`src/rtl/demux_rr_scheduler_pkg.sv`:
```
// Shared constants and state encoding for the demux round-robin scheduler.
package demux_rr_scheduler_pkg;

  localparam int NUM_CH      = 8;
  localparam int SEL_W       = 3;
  localparam int BURST_CNT_W = 4;

  typedef logic [0:0] state_t;

  localparam state_t IDLE  = 1'b0;
  localparam state_t GRANT = 1'b1;

endpackage

```
`src/rtl/demux_rr_scheduler_if.sv`:
```
// Handshake and demux-drive bundle between the bit producer, the scheduler
// and the Demultiplexer_8 instance. The scheduler connects as slave.
interface demux_rr_scheduler_if;
  import demux_rr_scheduler_pkg::*;

  logic              in_valid;
  logic              in_data;
  logic              in_ready;
  logic [NUM_CH-1:0] sink_ready;
  logic [NUM_CH-1:0] ch_mask;
  logic [SEL_W-1:0]  demux_sel;
  logic              demux_enable;
  logic              demux_data;
  logic              grant_valid;
  logic [SEL_W-1:0]  grant_ch;

  modport master (
    output in_valid, in_data, sink_ready, ch_mask,
    input  in_ready, demux_sel, demux_enable, demux_data, grant_valid, grant_ch
  );

  modport slave (
    input  in_valid, in_data, sink_ready, ch_mask,
    output in_ready, demux_sel, demux_enable, demux_data, grant_valid, grant_ch
  );

endinterface

```
`src/rtl/rr_pick8.sv`:
```
// Rotating-priority picker: finds the first set request bit starting one
// past the last served index and wrapping through 7 back to 0.
module rr_pick8
  import demux_rr_scheduler_pkg::*;
(
  input  logic [NUM_CH-1:0] req,
  input  logic [SEL_W-1:0]  last,
  output logic              found,
  output logic [SEL_W-1:0]  idx
);

  logic [SEL_W-1:0] cand;

  // Walk last+1 .. last+8 with 3-bit wrap; the first hit wins.
  always_comb begin
    found = 1'b0;
    idx   = '0;
    cand  = '0;
    for (int i = 1; i <= NUM_CH; i++) begin
      cand = last + SEL_W'(i);
      if (!found && req[cand]) begin
        found = 1'b1;
        idx   = cand;
      end
    end
  end

endmodule

```
`src/rtl/demux_rr_scheduler.sv`:
```
// Round-robin scheduler sharing one serial bit source across the 8 demux
// outputs. Optional idle-timeout release is built when DEMUX_IDLE_TIMEOUT_EN
// is defined.
module demux_rr_scheduler
  import demux_rr_scheduler_pkg::*;
#(
  parameter int BURST_LEN      = 4,
  parameter int TIMEOUT_CYCLES = 16
) (
  input  logic                  clock,
  input  logic                  reset,
  demux_rr_scheduler_if.slave   bus
);

  state_t                 state_q, state_d;
  logic                   grant_valid_q, grant_valid_d;
  logic [SEL_W-1:0]       grant_ch_q, grant_ch_d;
  logic [SEL_W-1:0]       last_ch_q, last_ch_d;
  logic [BURST_CNT_W-1:0] beat_cnt_q, beat_cnt_d;
  logic [SEL_W-1:0]       demux_sel_q, demux_sel_d;
  logic                   demux_enable_q, demux_enable_d;
  logic                   demux_data_q, demux_data_d;

  logic [NUM_CH-1:0]      elig;
  logic                   pick_found;
  logic [SEL_W-1:0]       pick_idx;
  logic                   grant_ok;
  logic                   in_ready;
  logic                   xfer;
  logic [BURST_CNT_W-1:0] beat_cnt_inc;
  logic                   burst_done;
  logic                   timeout_hit;
  logic                   release_grant;

  assign elig         = bus.sink_ready & bus.ch_mask;
  assign grant_ok     = bus.sink_ready[grant_ch_q] & bus.ch_mask[grant_ch_q];
  assign in_ready     = (state_q == GRANT) && grant_ok;
  assign xfer         = bus.in_valid && in_ready;
  assign beat_cnt_inc = beat_cnt_q + 1'b1;
  assign burst_done   = xfer && (beat_cnt_inc == BURST_CNT_W'(BURST_LEN));

  rr_pick8 u_pick (
    .req   (elig),
    .last  (last_ch_q),
    .found (pick_found),
    .idx   (pick_idx)
  );

`ifdef DEMUX_IDLE_TIMEOUT_EN
  logic [7:0] idle_cnt_q, idle_cnt_d;

  // Idle counter: zero outside a grant, cleared by transfers, counts
  // granted cycles with nothing offered.
  always_comb begin
    idle_cnt_d = idle_cnt_q;
    if (state_q != GRANT || xfer) begin
      idle_cnt_d = '0;
    end else if (!bus.in_valid) begin
      idle_cnt_d = idle_cnt_q + 8'd1;
    end
  end

  assign timeout_hit = (state_q == GRANT) && !bus.in_valid &&
                       ((idle_cnt_q + 8'd1) == 8'(TIMEOUT_CYCLES));

  // Idle counter register.
  always_ff @(posedge clock) begin
    if (reset) begin
      idle_cnt_q <= '0;
    end else begin
      idle_cnt_q <= idle_cnt_d;
    end
  end
`else
  // TIMEOUT_CYCLES is at least 2, so without the idle counter this never fires.
  assign timeout_hit = (TIMEOUT_CYCLES == 0);
`endif

  assign release_grant = (state_q == GRANT) && (!grant_ok || burst_done || timeout_hit);

  // Next-state logic: arbitration in IDLE, transfers and release in GRANT.
  always_comb begin
    state_d        = state_q;
    grant_valid_d  = grant_valid_q;
    grant_ch_d     = grant_ch_q;
    last_ch_d      = last_ch_q;
    beat_cnt_d     = beat_cnt_q;
    demux_sel_d    = demux_sel_q;
    demux_enable_d = 1'b0;
    demux_data_d   = 1'b0;

    if (state_q == IDLE) begin
      if (pick_found) begin
        state_d       = GRANT;
        grant_valid_d = 1'b1;
        grant_ch_d    = pick_idx;
        beat_cnt_d    = '0;
      end
    end else begin
      if (xfer) begin
        demux_enable_d = 1'b1;
        demux_sel_d    = grant_ch_q;
        demux_data_d   = bus.in_data;
        beat_cnt_d     = beat_cnt_inc;
      end
      if (release_grant) begin
        state_d       = IDLE;
        grant_valid_d = 1'b0;
        last_ch_d     = grant_ch_q;
      end
    end
  end

  // State and output registers; reset drops any grant and in-flight bit.
  always_ff @(posedge clock) begin
    if (reset) begin
      state_q        <= IDLE;
      grant_valid_q  <= 1'b0;
      grant_ch_q     <= '0;
      last_ch_q      <= SEL_W'(NUM_CH - 1);
      beat_cnt_q     <= '0;
      demux_sel_q    <= '0;
      demux_enable_q <= 1'b0;
      demux_data_q   <= 1'b0;
    end else begin
      state_q        <= state_d;
      grant_valid_q  <= grant_valid_d;
      grant_ch_q     <= grant_ch_d;
      last_ch_q      <= last_ch_d;
      beat_cnt_q     <= beat_cnt_d;
      demux_sel_q    <= demux_sel_d;
      demux_enable_q <= demux_enable_d;
      demux_data_q   <= demux_data_d;
    end
  end

  assign bus.in_ready     = in_ready;
  assign bus.demux_sel    = demux_sel_q;
  assign bus.demux_enable = demux_enable_q;
  assign bus.demux_data   = demux_data_q;
  assign bus.grant_valid  = grant_valid_q;
  assign bus.grant_ch     = grant_ch_q;

endmodule

```
`src/flat_wrapper.sv`:
```
// flat-port wrapper written by rule: the top's interface ports become plain ports
module demux_rr_scheduler_flat import demux_rr_scheduler_pkg::*;
#(
  parameter int BURST_LEN      = 4,
  parameter int TIMEOUT_CYCLES = 16
)
  (clock, reset, bus_in_valid, bus_in_data, bus_sink_ready, bus_ch_mask, bus_in_ready, bus_demux_sel, bus_demux_enable, bus_demux_data, bus_grant_valid, bus_grant_ch);
  demux_rr_scheduler_if bus_i ();
  input  logic clock;
  input  logic reset;
  input wire logic [$bits(bus_i.in_valid)-1:0] bus_in_valid;
  input wire logic [$bits(bus_i.in_data)-1:0] bus_in_data;
  input wire logic [$bits(bus_i.sink_ready)-1:0] bus_sink_ready;
  input wire logic [$bits(bus_i.ch_mask)-1:0] bus_ch_mask;
  output wire logic [$bits(bus_i.in_ready)-1:0] bus_in_ready;
  output wire logic [$bits(bus_i.demux_sel)-1:0] bus_demux_sel;
  output wire logic [$bits(bus_i.demux_enable)-1:0] bus_demux_enable;
  output wire logic [$bits(bus_i.demux_data)-1:0] bus_demux_data;
  output wire logic [$bits(bus_i.grant_valid)-1:0] bus_grant_valid;
  output wire logic [$bits(bus_i.grant_ch)-1:0] bus_grant_ch;
  assign bus_i.in_valid = bus_in_valid;
  assign bus_i.in_data = bus_in_data;
  assign bus_i.sink_ready = bus_sink_ready;
  assign bus_i.ch_mask = bus_ch_mask;
  assign bus_in_ready = bus_i.in_ready;
  assign bus_demux_sel = bus_i.demux_sel;
  assign bus_demux_enable = bus_i.demux_enable;
  assign bus_demux_data = bus_i.demux_data;
  assign bus_grant_valid = bus_i.grant_valid;
  assign bus_grant_ch = bus_i.grant_ch;
  demux_rr_scheduler #(.BURST_LEN(BURST_LEN), .TIMEOUT_CYCLES(TIMEOUT_CYCLES)) u_core (.clock(clock), .reset(reset), .bus(bus_i));
endmodule
```
`config.mk`:
```
export PLATFORM = asap7
export DESIGN_NAME = demux_rr_scheduler_flat
export DESIGN_NICKNAME = d
export VERILOG_FILES = /design/src/rtl/demux_rr_scheduler_pkg.sv /design/src/rtl/demux_rr_scheduler_if.sv /design/src/rtl/rr_pick8.sv /design/src/rtl/demux_rr_scheduler.sv /design/src/flat_wrapper.sv
export SDC_FILE = /design/constraint.sdc
export NUM_CORES = 1
export LEC_CHECK = 0
export BUFFER_PORTS_ARGS = -buffer_cell BUFx3_ASAP7_75t_R
export CORE_UTILIZATION = 50
export CORNER = BC
export CTS_BUF_LIST = BUFx16f_ASAP7_75t_R
export DETAILED_ROUTE_END_ITERATION = 6
export PLACE_DENSITY_LB_ADDON = 0.15
export SYNTH_ARGS = -nofsm -noshare
export SYNTH_HDL_FRONTEND = slang
export SYNTH_SLANG_ARGS = --single-unit
export TNS_END_PERCENT = 30
```
`constraint.sdc`:
```
# times in ps, capacitances in fF
create_clock -name clock -period 260 [get_ports clock]
set_input_delay 52 -clock clock [delete_from_list [all_inputs] [get_ports clock]]
set_output_delay 52 -clock clock [all_outputs]
set_load 5 [all_outputs]
```
`asap7_excerpts/config.mk`:
```
# From asap7/config.mk (excerpt)
# A value set with ?= is a default, which the design's own settings replace.
export DONT_USE_CELLS          = *x1p*_ASAP7* *xp*_ASAP7*
export DONT_USE_CELLS          += SDF* ICG*
export MIN_ROUTING_LAYER       ?= M2
export MIN_CLK_ROUTING_LAYER   ?= M4
export MAX_ROUTING_LAYER       ?= M7
```
`asap7_excerpts/tech.lef`:
```
# From asap7/lef/asap7_tech_1x_201209.lef (excerpt)
LAYER M1
  TYPE ROUTING ;
  DIRECTION VERTICAL ;
  PITCH 0.036 ;
  WIDTH 0.018 ;
END M1
LAYER M2
  TYPE ROUTING ;
  DIRECTION HORIZONTAL ;
  WIDTH 0.018 ;
  PITCH 0.045 0.036 ;
END M2
LAYER M3
  TYPE ROUTING ;
  DIRECTION VERTICAL ;
  PITCH 0.036 ;
  WIDTH 0.018 ;
END M3
LAYER M4
  TYPE ROUTING ;
  DIRECTION HORIZONTAL ;
  PITCH 0.048 ;
  WIDTH 0.024 ;
END M4
LAYER M5
  TYPE ROUTING ;
  DIRECTION VERTICAL ;
  PITCH 0.048 ;
  WIDTH 0.024 ;
END M5
LAYER M6
  TYPE ROUTING ;
  DIRECTION HORIZONTAL ;
  PITCH 0.064 ;
  WIDTH 0.032 ;
END M6
LAYER M7
  TYPE ROUTING ;
  DIRECTION VERTICAL ;
  PITCH 0.064 ;
  WIDTH 0.032 ;
  TYPE ROUTING ;
  DIRECTION VERTICAL ;
END M7
# From asap7/lef/asap7sc7p5t_28_R_1x_220121a.lef (excerpt)
SITE asap7sc7p5t
  CLASS CORE ;
  SIZE 0.054 BY 0.270 ;
END asap7sc7p5t
```
`asap7_excerpts/setRC.tcl`:
```
# From asap7/setRC.tcl (excerpt)
# kohm/um and fF/um, for estimates until the routed wires are extracted.
set_layer_rc -layer M2 -resistance 4.62311E-02 -capacitance 1.84542E-01
set_layer_rc -layer M3 -resistance 3.63251E-02 -capacitance 1.53955E-01
set_layer_rc -layer M4 -resistance 2.03083E-02 -capacitance 1.89434E-01
set_layer_rc -layer M5 -resistance 1.93005E-02 -capacitance 1.71593E-01
set_layer_rc -layer M6 -resistance 1.18619E-02 -capacitance 1.76146E-01
set_layer_rc -layer M7 -resistance 1.25311E-02 -capacitance 1.47030E-01
set_wire_rc -signal -resistance 3.23151E-02 -capacitance 1.73323E-01
set_wire_rc -clock -resistance 5.13971E-02 -capacitance 1.44549E-01
```
`asap7_excerpts/cells.lib`:
```
/* Excerpt of the cell library that the flow read, with its values unchanged. Cells: for some kinds
   of gate, the type with the most total area after synthesis (run 1). Some cells of the worst setup
   path after synthesis (run 1) are included. Some of that path's arcs have their delay table, with
   only the index points near the path's slews and loads. Of an arc's conditions, only those that
   set its delay on the path are kept. Further tables are examples, with their first few index
   points only. Units and nominal conditions, the same in each file, are given once. Everything else
   is left out. */
/* asap7/lib/NLDM/asap7sc7p5t_AO_RVT_FF_nldm_211120.lib.gz */
library (asap7sc7p5t_AO_RVT_FF_nldm_211120) {
  delay_model : table_lookup;
  capacitive_load_unit (1,ff);
  leakage_power_unit : "1pW";
  time_unit : "1ps";
  voltage_unit : "1V";
  nom_temperature : 0;
  nom_voltage : 0.77;
  operating_conditions (PVT_0P77V_0C) {
    process : 1;
    temperature : 0;
    voltage : 0.77;
  }
  lu_table_template (delay_template_7x7_x1) {
    variable_1 : input_net_transition;
    variable_2 : total_output_net_capacitance;
  }
  cell (AO211x2_ASAP7_75t_R) {
    area : 0.23328;
    pin (Y) {
      direction : output;
      function : "(A1 * A2) + (B) + (C)";
      timing () {
        related_pin : "B";
        timing_sense : positive_unate;
        timing_type : combinational;
        when : "(A1 * !A2 * !C)";
        cell_rise (delay_template_7x7_x1) {
          index_1 ("10, 20");
          index_2 ("2.88, 5.76");
          values ( \
            "21.3153, 25.663", \
            "24.4026, 28.7498" \
          );
        }
      }
    }
    pin (A1) {
      direction : input;
      capacitance : 0.99904;
      rise_capacitance : 0.983469;
      fall_capacitance : 0.99904;
    }
    pin (A2) {
      direction : input;
      capacitance : 0.946684;
      rise_capacitance : 0.937693;
      fall_capacitance : 0.946684;
    }
    pin (B) {
      direction : input;
      capacitance : 0.903784;
      rise_capacitance : 0.888468;
      fall_capacitance : 0.903784;
    }
    pin (C) {
      direction : input;
      capacitance : 0.944065;
      rise_capacitance : 0.944065;
      fall_capacitance : 0.942056;
    }
  }
  cell (AO21x1_ASAP7_75t_R) {
    area : 0.08748;
    leakage_power () {
      value : 82.0151;
    }
    pin (Y) {
      direction : output;
      function : "(A1 * A2) + (B)";
    }
    pin (A1) {
      direction : input;
      capacitance : 0.620008;
      rise_capacitance : 0.620008;
      fall_capacitance : 0.611597;
    }
    pin (A2) {
      direction : input;
      capacitance : 0.634173;
      rise_capacitance : 0.634173;
      fall_capacitance : 0.634001;
    }
    pin (B) {
      direction : input;
      capacitance : 0.634463;
      rise_capacitance : 0.626818;
      fall_capacitance : 0.634463;
    }
  }
}
/* asap7/lib/NLDM/asap7sc7p5t_INVBUF_RVT_FF_nldm_220122.lib.gz */
library (asap7sc7p5t_INVBUF_RVT_FF_nldm_211120) {
  lu_table_template (delay_template_7x7_x1) {
    variable_1 : input_net_transition;
    variable_2 : total_output_net_capacitance;
  }
  cell (BUFx6f_ASAP7_75t_R) {
    area : 0.1458;
    pin (Y) {
      direction : output;
      function : "A";
      timing () {
        related_pin : "A";
        timing_sense : positive_unate;
        timing_type : combinational;
        cell_rise (delay_template_7x7_x1) {
          index_1 ("10, 20, 40");
          index_2 ("5.76, 11.52");
          values ( \
            "14.4453, 17.3573", \
            "17.0001, 19.9247", \
            "20.5212, 23.5191" \
          );
        }
      }
    }
    pin (A) {
      direction : input;
      capacitance : 1.33316;
      rise_capacitance : 1.33316;
      fall_capacitance : 1.32962;
    }
  }
}
/* asap7/lib/NLDM/asap7sc7p5t_OA_RVT_FF_nldm_211120.lib.gz */
library (asap7sc7p5t_OA_RVT_FF_nldm_211120) {
  power_lut_template (power_template_7x7_x1) {
    variable_1 : input_transition_time;
    variable_2 : total_output_net_capacitance;
  }
  cell (OA211x2_ASAP7_75t_R) {
    area : 0.11664;
    leakage_power () {
      value : 109.87;
    }
    pin (Y) {
      direction : output;
      function : "(A1 * B * C) + (A2 * B * C)";
      internal_power () {
        related_pin : "C";
        when : "(!A1 * A2 * B)";
        rise_power (power_template_7x7_x1) {
          index_1 ("5, 10");
          index_2 ("1.44, 2.88");
          values ( \
            "0.241871, 0.248194", \
            "0.239628, 0.245737" \
          );
        }
      }
    }
    pin (A1) {
      direction : input;
      capacitance : 0.541166;
      rise_capacitance : 0.536639;
      fall_capacitance : 0.541166;
    }
    pin (A2) {
      direction : input;
      capacitance : 0.570419;
      rise_capacitance : 0.570067;
      fall_capacitance : 0.570419;
    }
    pin (B) {
      direction : input;
      capacitance : 0.437017;
      rise_capacitance : 0.437017;
      fall_capacitance : 0.430291;
    }
    pin (C) {
      direction : input;
      capacitance : 0.447261;
      rise_capacitance : 0.447261;
      fall_capacitance : 0.439142;
    }
  }
}
/* asap7/lib/NLDM/asap7sc7p5t_SIMPLE_RVT_FF_nldm_211120.lib.gz */
library (asap7sc7p5t_SIMPLE_RVT_FF_nldm_250407) {
  lu_table_template (delay_template_7x7) {
    variable_1 : input_net_transition;
    variable_2 : total_output_net_capacitance;
  }
  cell (AND5x1_ASAP7_75t_R) {
    area : 0.11664;
    pin (Y) {
      direction : output;
      function : "(A * B * C * D * E)";
      timing () {
        related_pin : "D";
        timing_sense : positive_unate;
        timing_type : combinational;
        cell_rise (delay_template_7x7) {
          index_1 ("5, 10, 20");
          index_2 ("5.76, 11.52");
          values ( \
            "42.9185, 58.836", \
            "43.6827, 59.6158", \
            "45.0067, 60.9195" \
          );
        }
      }
    }
    pin (A) {
      direction : input;
      capacitance : 0.565781;
      rise_capacitance : 0.563914;
      fall_capacitance : 0.565781;
    }
    pin (B) {
      direction : input;
      capacitance : 0.521039;
      rise_capacitance : 0.521039;
      fall_capacitance : 0.510908;
    }
    pin (C) {
      direction : input;
      capacitance : 0.519626;
      rise_capacitance : 0.519626;
      fall_capacitance : 0.508592;
    }
    pin (D) {
      direction : input;
      capacitance : 0.519304;
      rise_capacitance : 0.519304;
      fall_capacitance : 0.507665;
    }
    pin (E) {
      direction : input;
      capacitance : 0.560405;
      rise_capacitance : 0.560405;
      fall_capacitance : 0.547897;
    }
  }
  cell (NOR2x2_ASAP7_75t_R) {
    area : 0.1458;
    pin (Y) {
      direction : output;
      function : "(!A * !B)";
      timing () {
        related_pin : "B";
        timing_sense : negative_unate;
        timing_type : combinational;
        cell_rise (delay_template_7x7) {
          index_1 ("5, 10, 20");
          index_2 ("2.88, 5.76, 11.52");
          values ( \
            "8.06951, 11.8775, 19.3542", \
            "9.57951, 13.4041, 20.9057", \
            "12.0381, 16.54, 24.08" \
          );
        }
      }
    }
    pin (A) {
      direction : input;
      capacitance : 2.10831;
      rise_capacitance : 2.03878;
      fall_capacitance : 2.10831;
    }
    pin (B) {
      direction : input;
      capacitance : 2.22658;
      rise_capacitance : 2.22658;
      fall_capacitance : 2.22236;
    }
  }
  cell (OR5x1_ASAP7_75t_R) {
    area : 0.11664;
    pin (Y) {
      direction : output;
      function : "(A) + (B) + (C) + (D) + (E)";
      timing () {
        related_pin : "C";
        timing_sense : positive_unate;
        timing_type : combinational;
        cell_rise (delay_template_7x7) {
          index_1 ("10, 20");
          index_2 ("0.72, 1.44");
          values ( \
            "15.4274, 17.6631", \
            "18.3296, 20.5543" \
          );
        }
      }
    }
    pin (A) {
      direction : input;
      capacitance : 0.56734;
      rise_capacitance : 0.56734;
      fall_capacitance : 0.565436;
    }
    pin (B) {
      direction : input;
      capacitance : 0.522478;
      rise_capacitance : 0.511084;
      fall_capacitance : 0.522478;
    }
    pin (C) {
      direction : input;
      capacitance : 0.520474;
      rise_capacitance : 0.508527;
      fall_capacitance : 0.520474;
    }
    pin (D) {
      direction : input;
      capacitance : 0.52088;
      rise_capacitance : 0.508005;
      fall_capacitance : 0.52088;
    }
    pin (E) {
      direction : input;
      capacitance : 0.561649;
      rise_capacitance : 0.547954;
      fall_capacitance : 0.561649;
    }
  }
  cell (XNOR2x2_ASAP7_75t_R) {
    area : 0.16038;
    pin (Y) {
      direction : output;
      function : "(A * B) + (!A * !B)";
      timing () {
        related_pin : "B";
        timing_sense : non_unate;
        timing_type : combinational;
        cell_rise (delay_template_7x7) {
          index_1 ("10, 20");
          index_2 ("1.44, 2.88");
          values ( \
            "21.748, 24.0141", \
            "24.3823, 26.647" \
          );
        }
      }
    }
    pin (A) {
      direction : input;
      capacitance : 1.08224;
      rise_capacitance : 1.07583;
      fall_capacitance : 1.08224;
    }
    pin (B) {
      direction : input;
      capacitance : 1.01434;
      rise_capacitance : 1.01434;
      fall_capacitance : 0.918217;
    }
  }
}
/* asap7/lib/NLDM/asap7sc7p5t_SEQ_RVT_FF_nldm_220123.lib */
library (asap7sc7p5t_SEQ_RVT_FF_nldm_220123) {
  lu_table_template (delay_template_7x7) {
    variable_1 : input_net_transition;
    variable_2 : total_output_net_capacitance;
  }
  power_lut_template (passive_power_template_7x1) {
    variable_1 : input_transition_time;
  }
  cell (DFFHQNx1_ASAP7_75t_R) {
    area : 0.2916;
    leakage_power () {
      value : 150.698;
    }
    pin (QN) {
      direction : output;
      function : "IQN";
      timing () {
        related_pin : "CLK";
        timing_sense : non_unate;
        timing_type : rising_edge;
        cell_fall (delay_template_7x7) {
          index_1 ("5, 10, 20");
          index_2 ("1.44, 2.88, 5.76");
          values ( \
            "35.789, 41.5655, 50.4255", \
            "37.3171, 43.095, 51.954", \
            "40.0331, 45.8049, 54.6668" \
          );
        }
      }
    }
    pin (CLK) {
      direction : input;
      capacitance : 0.52201;
      rise_capacitance : 0.517449;
      fall_capacitance : 0.52201;
      internal_power () {
        when : "(!D * !QN)";
        fall_power (passive_power_template_7x1) {
          index_1 ("5, 10");
          values ( \
            "0.729938, 0.724046" \
          );
        }
      }
    }
    pin (D) {
      direction : input;
      capacitance : 0.62135;
      rise_capacitance : 0.62135;
      fall_capacitance : 0.619256;
    }
    ff (IQN,IQNN) {
      clocked_on : "CLK";
      next_state : "!D";
    }
  }
}
```
After elaboration in Yosys (flattened, before gate mapping)
Index checks and enable logic that the tools add are counted.
{"block": "word_totals", "word_cells": 106, "reg_bits": 17, "mem_bits_ro": 0, "latchBits": 0, "ramBits": 0, "mem_count": 0, "in_bits": 20, "output_inout_bits": 10}
{"block": "op_classes", "multipliers": 0, "bitwise": 4, "order_cmp": 9, "n_reduce_logical": 28, "n_shift": 0, "addsub": 8, "n_eq_ne": 3, "mux": 46, "n_div": 0}
{"cell": "< comparator 3 x 4 -> 1 bit (second input constant)", "count": 9}
{"cell": "binary-select mux 1 bit (select 3 bit)", "count": 10}
{"cell": "2-to-1 mux 1 bit", "count": 25}
{"cell": "2-to-1 mux 3 bit", "count": 8}
{"cell": "adder 3 bit (second input constant)", "count": 4}
{"cell": "2-to-1 mux 4 bit", "count": 3}
{"cell": "logical AND 1 bit", "count": 11}
{"cell": "AND reduction 2 bit", "count": 5}
{"cell": "AND 8 bit", "count": 1}
{"cell": "logical NOT 1 bit", "count": 8}
{"cell": "adder 3 x 2 -> 3 bit (second input constant)", "count": 2}
{"cell": "adder 4 x 1 -> 4 bit (second input constant)", "count": 1}
{"cell": "== test 4 x 3 -> 1 bit (second input constant)", "count": 1}
{"cell": "inequality test 2 bit (second input constant)", "count": 2}
{"cell": "adder 3 x 1 -> 3 bit (second input constant)", "count": 1}
{"cell": "OR reduction 3 bit", "count": 1}
{"cell": "inverter 1 bit", "count": 2}
{"cell": "nonzero test 2 bit", "count": 1}
{"cell": "OR reduction 2 bit", "count": 1}
{"cell": "AND 1 bit", "count": 1}
{"cell": "logical OR 1 bit", "count": 1}

Depth between registers and ports, before layout
Gate-level depths: netlist (run 1).
{"block": "depth", "ltp_word": 27, "depth_mapped": 11, "ltp_nobuf": 8}

Modules after synthesis
From an unflattened synthesis (run 1), not the netlist that was laid out.
{"block": "unflattened", "cells_unflattened": 241, "hier_area_um2": 29.656}
{"module": "rr_pick8", "n_inst": 1, "cells_each": 125, "area_per_inst_um2": 15.003, "seq_area_each_um2": 0.000}
{"module": "demux_rr_scheduler", "n_inst": 1, "cells_each": 116, "area_per_inst_um2": 14.653, "seq_area_each_um2": 4.957}

Worst setup path before layout (run 1)
No wires, ideal clock.
{"block": "synth_path", "kind": "reg-to-reg", "from": "register u_core.last_ch_q[1]", "to": "register u_core.grant_ch_q[0] (netlist: u_core.bus.grant_ch[0])", "slack_ps": -6.2, "period_less_slack_ps": 266.2, "setup_ps": 15.3, "t_arrival_ps": 250.9, "path_buffers": 2, "required_ps": 244.7, "path_stages_with_launch": 11, "cell_sequence": "DFFHQNx1 > BUFx6f > NOR2x2 > XNOR2x2 > AO211x2 > AND4x2 > BUFx6f > AND5x1 > OR5x1 > AND4x1 > AO32x2"}
{"block": "synth_between", "elab_chain_cells": 26, "elab_cells_between_ends": 54, "cone_classes": "7 x add/sub; 32 x mux; 15 x reduce/logical"}
{"element": "start: declaration", "line": "demux_rr_scheduler.sv:18", "text": "logic [SEL_W-1:0] last_ch_q, last_ch_d;"}
{"element": "start signal: assignment", "line": "demux_rr_scheduler.sv:120", "text": "last_ch_q <= SEL_W'(NUM_CH - 1);"}
{"element": "start signal: assignment", "line": "demux_rr_scheduler.sv:129", "text": "last_ch_q <= last_ch_d;"}
{"element": "adder 3 x 1 -> 3 bit", "line": "rr_pick8.sv:20", "text": "cand = last + SEL_W'(i);"}
{"element": "binary-select mux 1 bit (select 3 bit)", "line": "rr_pick8.sv:21", "text": "if (!found && req[cand]) begin"}
{"element": "2-to-1 mux 1 bit (implied by the code)", "line": "rr_pick8.sv:21"}
{"element": "2-to-1 mux 1 bit", "line": "rr_pick8.sv:21"}
{"element": "logical NOT 1 bit", "line": "rr_pick8.sv:21"}
{"element": "logical AND 1 bit", "line": "rr_pick8.sv:21"}
{"element": "2-to-1 mux 1 bit", "line": "rr_pick8.sv:21"}
{"element": "logical NOT 1 bit", "line": "rr_pick8.sv:21"}
{"element": "[... 10 more ...]"}
{"element": "2-to-1 mux 1 bit", "line": "rr_pick8.sv:21"}
{"element": "logical NOT 1 bit", "line": "rr_pick8.sv:21"}
{"element": "logical AND 1 bit", "line": "rr_pick8.sv:21"}
{"element": "2-to-1 mux 1 bit", "line": "rr_pick8.sv:21"}
{"element": "logical NOT 1 bit", "line": "rr_pick8.sv:21"}
{"element": "logical AND 1 bit", "line": "rr_pick8.sv:21"}
{"element": "2-to-1 mux 1 bit", "line": "rr_pick8.sv:21"}
{"element": "AND reduction 2 bit (no source line)"}
{"element": "end signal: assignment", "line": "demux_rr_scheduler.sv:128", "text": "grant_ch_q <= grant_ch_d;"}
{"element": "end: declaration", "line": "demux_rr_scheduler.sv:17", "text": "logic [SEL_W-1:0] grant_ch_q, grant_ch_d;"}
Several ways; a longest one is shown, not always the timed one. The select of a mux whose other input is x is not followed.
A chain may end at the register's enable or synchronous reset.

Worst setup path after layout (run 1)
Ends and elaborated chain as after synthesis.

The excerpt's cells in the synthesized netlist (run 1)
{"cell_type": "DFFHQNx1", "count": 17, "area_um2": 4.957}
{"cell_type": "OA211x2", "count": 19, "area_um2": 2.216}
{"cell_type": "AO21x1", "count": 16, "area_um2": 1.400}
{"cell_type": "AO211x2", "count": 4, "area_um2": 0.933}
{"cell_type": "XNOR2x2", "count": 5, "area_um2": 0.802}
{"cell_type": "BUFx6f", "count": 4, "area_um2": 0.583}
{"cell_type": "AND5x1", "count": 2, "area_um2": 0.233}
{"cell_type": "NOR2x2", "count": 1, "area_um2": 0.146}
{"cell_type": "OR5x1", "count": 1, "area_um2": 0.117}
{"cell_type": "other types (29)", "count": 145, "area_um2": 14.303}
{"cell_type": "total", "count": 214, "area_um2": 25.690}

Worst setup path after synthesis (run 1), arc by arc
No wires, ideal clock.
{"block": "synth_launch", "kind": "reg-to-reg", "launch_clk_at_ps": 0.0}
{"cell_type": "DFFHQNx1", "pins": "CLK to QN", "edge_in_out": "rise to fall", "input_transition_ps": 0.0, "fanout": 3, "load_cap_fF": 2.59, "arc_delay_ps": 38.9}
{"cell_type": "BUFx6f", "pins": "A to Y", "edge_in_out": "fall to fall", "input_transition_ps": 23.3, "fanout": 10, "load_cap_fF": 9.54, "arc_delay_ps": 20.6}
{"cell_type": "NOR2x2", "pins": "B to Y", "edge_in_out": "fall to rise", "input_transition_ps": 11.9, "fanout": 4, "load_cap_fF": 3.20, "arc_delay_ps": 10.5}
{"cell_type": "XNOR2x2", "pins": "B to Y", "edge_in_out": "rise to rise", "input_transition_ps": 14.1, "fanout": 2, "load_cap_fF": 1.78, "arc_delay_ps": 23.4}
{"cell_type": "AO211x2", "pins": "B to Y", "edge_in_out": "rise to rise", "input_transition_ps": 10.0, "fanout": 5, "load_cap_fF": 4.61, "arc_delay_ps": 23.9}
{"cell_type": "AND4x2", "pins": "C to Y", "edge_in_out": "rise to rise", "input_transition_ps": 18.7, "fanout": 2, "load_cap_fF": 2.37, "arc_delay_ps": 30.1}
{"cell_type": "BUFx6f", "pins": "A to Y", "edge_in_out": "rise to rise", "input_transition_ps": 14.9, "fanout": 10, "load_cap_fF": 6.21, "arc_delay_ps": 15.9}
{"cell_type": "AND5x1", "pins": "D to Y", "edge_in_out": "rise to rise", "input_transition_ps": 9.7, "fanout": 2, "load_cap_fF": 1.07, "arc_delay_ps": 30.7}
{"cell_type": "OR5x1", "pins": "C to Y", "edge_in_out": "rise to rise", "input_transition_ps": 14.3, "fanout": 1, "load_cap_fF": 0.63, "arc_delay_ps": 16.4}
{"cell_type": "AND4x1", "pins": "D to Y", "edge_in_out": "rise to rise", "input_transition_ps": 7.7, "fanout": 1, "load_cap_fF": 0.44, "arc_delay_ps": 20.8}
{"cell_type": "AO32x2", "pins": "B2 to Y", "edge_in_out": "rise to rise", "input_transition_ps": 9.0, "fanout": 1, "load_cap_fF": 0.62, "arc_delay_ps": 19.7}
{"block": "synth_path_end", "t_arrival_ps": 250.9, "required_ps": 244.7, "slack_ps": -6.2}

==> results of run 1 <==
==> layer usage <==
| layer | GRT usage (%) | up-vias |
|---|---|---|
| M4 | 2.59 | 16 |
| M3 | 16.6 | 124 |
| M1 | - | 929 |
| M2 | 19.4 | 1216 |
| M6 | 0 | 0 |
| M5 | 1.95 | 0 |
| M7 | 0 | - |
==> repair_timing <==
item,4_1_cts,5_1_grt
endpoints found under the setup margin,4,6
gates resized for setup,5,3
setup buffers,1,0
cloned,1,0
pin swaps,0,1
==> where the power goes <==
group          total (mW)  internal (mW)  switching (mW)
Combinational       0.921          0.494           0.427
Sequential          0.165          0.142          0.0229
Clock               0.148          0.106          0.0416
==> through the flow <==
step,worst slack (ps),hold WS [ps]
after global routing,-6.48,35.6
after CTS,-1.16,35.4
after global placement,-8.50,53.8
after floorplan,-1.83,47.1
after detailed placement,-10.5,51.9
final,-1.61,35.9
==> worst max-delay path, delay by kind of cell (launching register included) <==
kind                   cells  cell delay [ps]
AOI/OAI and AO/OA          3               70
buffers and inverters      3               49
DFF                        1               40
and+or+nand+nor            5               93
==> path summary, 6_finish.rpt <==
kind                                                            end  slack (ps)  depth (start not counted)
worst max-delay path            u_core.bus.grant_ch[0]$_SDFFE_PP0P_          -2                         11
worst min-delay path               u_core.bus.demux_data$_SDFF_PP0_          36                          2
worst max register to register  u_core.bus.grant_ch[0]$_SDFFE_PP0P_          -2                         11
worst min register to register  u_core.bus.grant_valid$_SDFFE_PP0P_          54                          2
==> Yosys cell counts, types with 6 or more instances <==
| master | number | area, sq um |
|---|---|---|
| OR3x1 | 13 | 1.14 |
| NOR2x1 | 6 | 0.525 |
| INVx1 | 18 | 0.787 |
| OA21x2 | 7 | 0.714 |
| DFFHQNx1 | 17 | 4.96 |
| AO21x1 | 16 | 1.40 |
| AND2x2 | 11 | 0.962 |
| OA211x2 | 19 | 2.22 |
| NAND3x1 | 8 | 1.28 |
| AND3x1 | 15 | 1.31 |
| NAND2x1 | 16 | 1.40 |
==> cell type report <==
class	count	area, sq um
clock buffer	3	0.962
inverter	20	0.919
fill	284	15.6
multi-input combinational	164	18.5
tap	52	1.52
timing repair buffer	80	7.60
clock inverter	1	0.0437
sequential	17	4.97
==> registers in the layout, indices dropped and copies added, names as in the netlist <==
register,cells
u_core.bus.grant_valid,1
u_core.last_ch_q,3
u_core.bus.demux_sel,3
u_core.beat_cnt_q,4
u_core.state_q,1
u_core.bus.demux_data,1
u_core.bus.demux_enable,1
u_core.bus.grant_ch,3
==> logic make-up after synthesis <==
kind of cell | share of synthesized area [%]
AND/OR/NAND/NOR | 36.4
AO/OA/AOI/OAI | 31.6
buffers and inverters | 9.53
flip-flops | 19.3
XOR/XNOR | 3.12
==> flow_summary_export.csv, run 1 <==
group,metric,value,unit
outcome,status,"finished, violations left",
outcome,violations,"negative setup slack",
routing,firstDrtPassIters,3,
critical_path,cp_slowest_cell,"DFFHQNx1",
layout,layout_commonest_cell,"BUFx3",
sta,post-route-period-util,101,%
die,io_pins,30,
routing,drt-total-wl,578,um
die,core_area,50.0,sq um
place,dp.cells,331,
clock_tree,cts_sinks,17,
place,gp_congestion,0.536,
critical_path,worstReg2RegStart,"u_core.last_ch_q[1]$_SDFFE_PP1P_",
min_path,hp-class,"input port to flip-flop",
min_path,min_from,"bus_in_data",
critical_path,critical_path_arrival,284,ps
layout,drive_above_1_share,51.6,%
synth,syn_nets,234,
synth,async_reset_ff_share,0,%
sta,min_period,262,ps
routing,drc,0,
critical_path,crit_chain,"BUFx6f -> BUFx12f -> NAND3x1 -> OA211x2 -> OR3x1 -> OA21x2 -> BUFx6f -> AND4x1 -> OR5x1 -> AND4x1 -> AO32x2",
layout,syn_to_final_growth,34.2,%
global_route,grt_max_degree,16,
routing,vias,2285,
clock_tree,clk_latency,28,ps
die,die_w,9.17,um
routing,wire_per_inst,1.72,um
pwr,power.density,35700,nW/um^2
sta,max_slew.worst_pin.slew,58.5,ps
synth,syn_inst,214,
sta,finalSetupTns,-1.61,ps
layout,fin_util,68.9,%
sta,setup_violations,1,
routing,drtIter0Drc,28,
layout,final_cells,337,
critical_path,start_kind,"flip-flop",
sta,finClkSkew,1.23,ps
routing,wl_m3,273,um
synth,syn_area,25.7,sq um
critical_path,required,282,ps
sta,report.final.slew_viol_count,0,
sta,max_slew_margin,81.7,%
die,start_util,51.3,%
synth,yosys_warnings,1,
clock_tree,cts_root_buffer,"BUFx16f",
critical_path,path_max_fanout,7,
critical_path,worstSetupPathType,"flip-flop to flip-flop",
layout,antenna_cells,0,
layout,nets,306,
sta,finalWorstSetupSlack,-1.61,ps
die,die_h,9.17,um
place,io_buffers,29,
pwr,p_leak,24.8,nW
synth,synth.distinct_cells,38,
critical_path,critPathMaxStageDelay,40,ps
synth,synth-main-ff-cell,"DFFHQNx1",
sta,finalHoldViolCount,0,
global_route,grt_pass1_vias,2109,
synth,ys_seq_area_share,19.3,%
pwr,peakVddDrop,8.68,mV
die,rows,26,
clock_tree,cts_buffers,3,
sta,max_freq,3820,MHz
layout,final_cell_mix,"BUFx3, OA211x2, INVx1",
global_route,gr-total-overflow,0,
clock_tree,cts_tree,"built",
global_route,grt_pass1_wl,934,um
layout,fin_area,34.5,sq um
routing,wl_m2,236,um
clock_tree,clkTransAtPathRegs,8,ps
clock_tree,cts_hold_buf,0,
clock_tree,cts.path.max_buffers,2,
place,place_area,33.0,sq um
critical_path,startpoint,"u_core.last_ch_q[1]$_SDFFE_PP1P_",
synth,ys_ff_latch,17,
run,max_cap_viol_count,0,
routing,route.m4.wl,55,um
critical_path,critPathCaptureType,"flip-flop",
pwr,p_total,1.23,mW
global_route,grt_use_total,8.41,%
die,dieArea,84.0,sq um
clock_tree,htreeDepth,1,
routing,dr.max_layer_used,"M5",
sta,rsz0062_at_grt,"true",
routing,ant_nets,0,
synth,avgSynthCellArea,0.120,sq um
routing,routed_via_density,6.78,
place,hpwl,474,um
No activity file was read; power rests on OpenSTA's default activity.
==> run 2, diff against run 1 <==
Clock period 260 ps to 290 ps, I/O delays scaled along.
==> flow_summary_export.csv, run 2 (synthesis results as in run 1) <==
group,metric,value,unit
pwr,power_frac_comb,70.7,%
die,io_pins,30,
routing,drt-total-wl,529,um
layout,top_register,"u_core.beat_cnt_q",
sta,max_slew_margin,77.7,%
critical_path,required,308,ps
pwr,clkPwrFrac,13.7,%
routing,drtIter0Drc,30,
sta,max_slew.worst_pin.slew,71.2,ps
sta,finalHoldViolCount,0,
place,gp_congestion,0.551,
global_route,grt_pass1_wl,852,um
critical_path,critPathCaptureType,"flip-flop",
critical_path,worstSetupPathType,"flip-flop to flip-flop",
die,start_util,51.3,%
layout,drive_above_1_share,42.3,%
routing,firstDrtPassIters,4,
pwr,sw_frac_of_total,42.0,%
clock_tree,clkTransAtPathRegs,8,ps
clock_tree,cts_hold_buf,0,
sta,post-route-period-util,96.0,%
routing,vias,2060,
sta,finClkSkew,1.62,ps
layout,antenna_cells,0,
sta,setup_violations,0,
critical_path,cp_slowest_cell,"DFFHQNx1",
critical_path,critical_path_arrival,296,ps
die,die_h,9.17,um
layout,nets,267,
sta,rsz0062_at_grt,"false",
die,core_area,50.0,sq um
layout,layout_commonest_cell,"BUFx3",
critical_path,start_kind,"flip-flop",
pwr,power.density,31700,nW/um^2
global_route,gr-total-overflow,0,
sta,finalSetupTns,0,ps
layout,largest_reg_flops,4,
routing,wire_per_inst,1.78,um
clock_tree,cts_root_buffer,"BUFx16f",
pwr,p_leak,20.7,nW
layout,num-fill-cells,283,
global_route,grt_pass1_vias,1926,
global_route,grt_use_total,7.68,%
critical_path,crit_chain,"BUFx6f -> NOR2x2 -> XNOR2x2 -> AO211x2 -> AND4x2 -> BUFx3 -> AND5x1 -> OR5x1 -> AND4x1 -> AO32x2",
layout,final_cell_mix,"BUFx3, INVx1, OA211x2",
layout,syn_to_final_growth,18.4,%
pwr,internal-power,0.559,mW
pwr,peakVddDrop,5.78,mV
routing,drc,0,
die,dieArea,84.0,sq um
min_path,hp-class,"input port to flip-flop",
clock_tree,cts_resized,0,
clock_tree,cts_buffers,3,
die,rows,26,
routing,ant_nets,0,
outcome,status,"finished clean",
clock_tree,cts_tree,"built",
sta,whs,41.3,ps
place,io_buffers,29,
clock_tree,cts.path.max_buffers,2,
clock_tree,cts_setup_buffers,0,
clock_tree,clk_latency,28,ps
pwr,pwr-share-seq,15.7,%
place,hpwl,439,um
run,max_cap_viol_count,0,
routing,routed_via_density,6.91,
clock_tree,cts_sinks,17,
global_route,grt_max_degree,28,
critical_path,path_max_fanout,27,
sta,report.final.slew_viol_count,0,
sta,max_freq,3590,MHz
pwr,p_sw,0.406,mW
die,die_w,9.17,um
critical_path,critPathMaxStageDelay,38,ps
sta,min_period,278,ps
clock_tree,htreeDepth,1,
run 2: cell types whose count changed in the layout (fill, tap and decap cells not counted), sizes merged:
cell	change
BUF	-39
run 2: routing by layer:
metal / routed length [um] / vias up / global-route usage, %
M3: 250 / 106 / 15.1
M7: 0 / - / 0
M2: 221 / 1083 / 18.1
M4: 45 / 20 / 2.35
M6: 0 / 0 / 0
M1: - / 851 / -
M5: 11 / 0 / 1.50
run 2: power by group through the flow:
| stage | logic (mW) | registers, mW | clock network (mW) |
|---|---|---|---|
| final | 0.682 | 0.151 | 0.132 |
| after global routing | 0.707 | 0.152 | 0.135 |
| after CTS | 0.680 | 0.151 | 0.133 |
| after detailed placement | 0.679 | 0.153 | 0 |
| after global placement | 0.681 | 0.153 | 0 |
| after floorplan | 0.606 | 0.144 | 0 |
run 2: critical path, delay by kind of cell, from the launching register on:
kind	cells	cell delay, ps
DFF	1	38
and+or+nand+nor	5	118
xor gates and xnor gates	1	25
buffers and inverters	2	38
AOI/OAI and AO/OA	2	42
run 2: final timing paths:
check                                                          from                                  end  slack, ps  cells after the start
worst min-delay path                                          reset  u_core.bus.grant_valid$_SDFFE_PP0P_         41                      2
worst max-delay path               u_core.last_ch_q[0]$_SDFFE_PP1P_  u_core.bus.grant_ch[0]$_SDFFE_PP0P_         12                     10
worst max register to register     u_core.last_ch_q[0]$_SDFFE_PP1P_  u_core.bus.grant_ch[0]$_SDFFE_PP0P_         12                     10
worst min register to register  u_core.bus.grant_valid$_SDFFE_PP0P_  u_core.bus.grant_valid$_SDFFE_PP0P_         52                      2
run 2: area by class of cell:
class                      count  area (sq um)  share of cell area (%)
tap                           52          1.52                    4.98
multi-input combinational    164          18.3                    60.1
clock inverter                 1        0.0437                   0.144
inverter                      20         0.904                    2.97
timing repair buffer          41          3.76                    12.4
sequential                    17          4.96                    16.3
clock buffer                   3         0.962                    3.16
run 2: per-stage QoR:
step	setup slack, ps	util (%)	power (mW)	std cells	area (sq um)
after floorplan	23.8	-	0.750	214	25.7
after global placement	9.52	58.8	0.834	294	29.4
after detailed placement	9.75	58.8	0.832	294	29.4
after CTS	15.3	60.8	0.964	298	30.4
after global routing	7.52	60.8	0.995	298	30.4
final	11.5	60.8	0.965	298	30.4
==> run 3, diff against run 2 <==
Settings changed: BUFFER_PORTS_ARGS -buffer_cell BUFx3_ASAP7_75t_R to -buffer_cell BUFx4_ASAP7_75t_R, CELL_PAD_IN_SITES_DETAIL_PLACEMENT from default to 1, CELL_PAD_IN_SITES_GLOBAL_PLACEMENT from default to 1, CORE_UTILIZATION 50 to 23.
==> flow_summary_export.csv, run 3 (synthesis results as in run 1) <==
group,metric,value,unit
routing,routed_via_density,6.43,
routing,route.m4.wl,30,um
run,max_cap_viol_count,0,
critical_path,worstReg2RegStart,"u_core.last_ch_q[0]$_SDFFE_PP1P_",
layout,layout_commonest_cell,"BUFx4",
sta,report.final.slew_viol_count,0,
layout,drive_above_1_share,43.9,%
place,gp_congestion,0.538,
routing,vias,2117,
die,die_w,12.6,um
sta,max_slew_margin,77.5,%
clock_tree,cts_tree,"built",
sta,post-route-period-util,97.4,%
critical_path,path_max_fanout,24,
clock_tree,cts_resized,0,
layout,antenna_cells,0,
sta,finalHoldViolCount,0,
min_path,min_from,"reset",
die,io_pins,30,
routing,firstDrtPassIters,2,
clock_tree,cts_root_buffer,"BUFx16f",
clock_tree,htreeDepth,1,
layout,final_cell_mix,"BUFx4, INVx1, OA211x2",
place,dp.cells,325,
die,die_h,12.6,um
critical_path,critical-path-top-delay-family,"simple AND/OR/NAND/NOR gates",
pwr,peakVddDrop,5.68,mV
clock_tree,clkTransAtPathRegs,8,ps
min_path,hp-class,"input port to flip-flop",
outcome,status,"finished clean",
critical_path,start_kind,"flip-flop",
sta,finClkSkew,1.55,ps
routing,drc,0,
critical_path,worstSetupPathType,"flip-flop to flip-flop",
critical_path,path_common_cell,"BUFx6f",
global_route,grt_use_total,5.18,%
clock_tree,cts_hold_buf,0,
sta,max_freq,3540,MHz
global_route,grt_pass1_wl,1.07,mm
layout,top_register,"u_core.beat_cnt_q",
die,start_util,23.8,%
critical_path,crit_buf_inv,2,
critical_path,critPathCaptureType,"flip-flop",
die,dieArea,158,sq um
sta,rsz0062_at_grt,"false",
sta,finalSetupTns,0,ps
global_route,grt_max_degree,25,
global_route,grt_pass1_vias,2067,
critical_path,startpoint,"u_core.last_ch_q[0]$_SDFFE_PP1P_",
critical_path,critPathMaxStageDelay,38,ps
routing,wl_m2,304,um
routing,drtIter0Drc,17,
global_route,gr-total-overflow,0,
sta,max_slew.worst_pin.slew,72.0,ps
layout,final_cells,329,
clock_tree,cts_buffers,3,
clock_tree,clk_latency,28,ps
pwr,power.density,31200,nW/um^2
layout,largest_reg_flops,4,
die,core_area,108,sq um
layout,syn_to_final_growth,25.4,%
clock_tree,cts_setup_buffers,0,
routing,ant_nets,0,
clock_tree,cts.path.max_buffers,2,
routing,drt-total-wl,679,um
routing,wl_m3,332,um
layout,nets,274,
critical_path,critical_path_arrival,301,ps
place,io_buffers,29,
critical_path,crit_chain,"BUFx6f -> NOR2x2 -> XNOR2x2 -> AO211x2 -> AND4x2 -> BUFx6f -> AND5x1 -> OR5x1 -> AND4x1 -> AO32x2",
critical_path,cp_slowest_cell,"DFFHQNx1",
sta,min_period,282,ps
sta,setup_violations,0,
place,hpwl,557,um
die,rows,38,
routing,wire_per_inst,2.06,um
pwr,p_leak,21.7,nW
clock_tree,cts_sinks,17,
critical_path,required,308,ps
==> run 3: final timing paths <==
kind | endpoint | slack (ps) | depth (start not counted)
min reg2reg | u_core.bus.grant_valid$_SDFFE_PP0P_ | 54 | 2
max | u_core.bus.grant_ch[0]$_SDFFE_PP0P_ | 8 | 10
max reg2reg | u_core.bus.grant_ch[0]$_SDFFE_PP0P_ | 8 | 10
min | u_core.bus.grant_valid$_SDFFE_PP0P_ | 48 | 2
==> run 3: power by group <==
part | internal [mW] | leakage, nW | switching, mW
sequential | 0.127 | 2.68 | 0.0228
clock | 0.0951 | 0.995 | 0.0369
combinational | 0.367 | 18.1 | 0.359
==> run 3: layer usage <==
layer	track usage (%)	up-vias	share of wire (%)
M5	0.840	0	1.8
M6	0	0	0
M1	-	865	-
M4	1.55	18	4.4
M7	0	-	0
M2	12.0	1169	45
M3	10.6	65	49
==> run 3: layout make-up <==
cell class | count | area [sq um]
inverter | 20 | 0.904
clock buffer | 3 | 0.962
tap | 76 | 2.22
timing repair buffer | 48 | 4.86
fill | 630 | 75.8
clock inverter | 1 | 0.0437
multi-input combinational | 164 | 18.3
sequential | 17 | 4.96
==> run 3: through the flow <==
step	total power, mW	util, %	hold slack [ps]	worst slack, ps	instance area [sq um]
CTS	1.01	29.8	47.2	11.4	32.2
detailed placement	0.880	28.9	53.0	1.34	31.2
global placement	0.885	28.9	54.1	0.292	31.2
global route	1.05	29.8	48.6	1.46	32.2
floorplan	0.750	-	47.1	23.8	25.7
finish	1.01	29.8	47.8	7.64	32.2
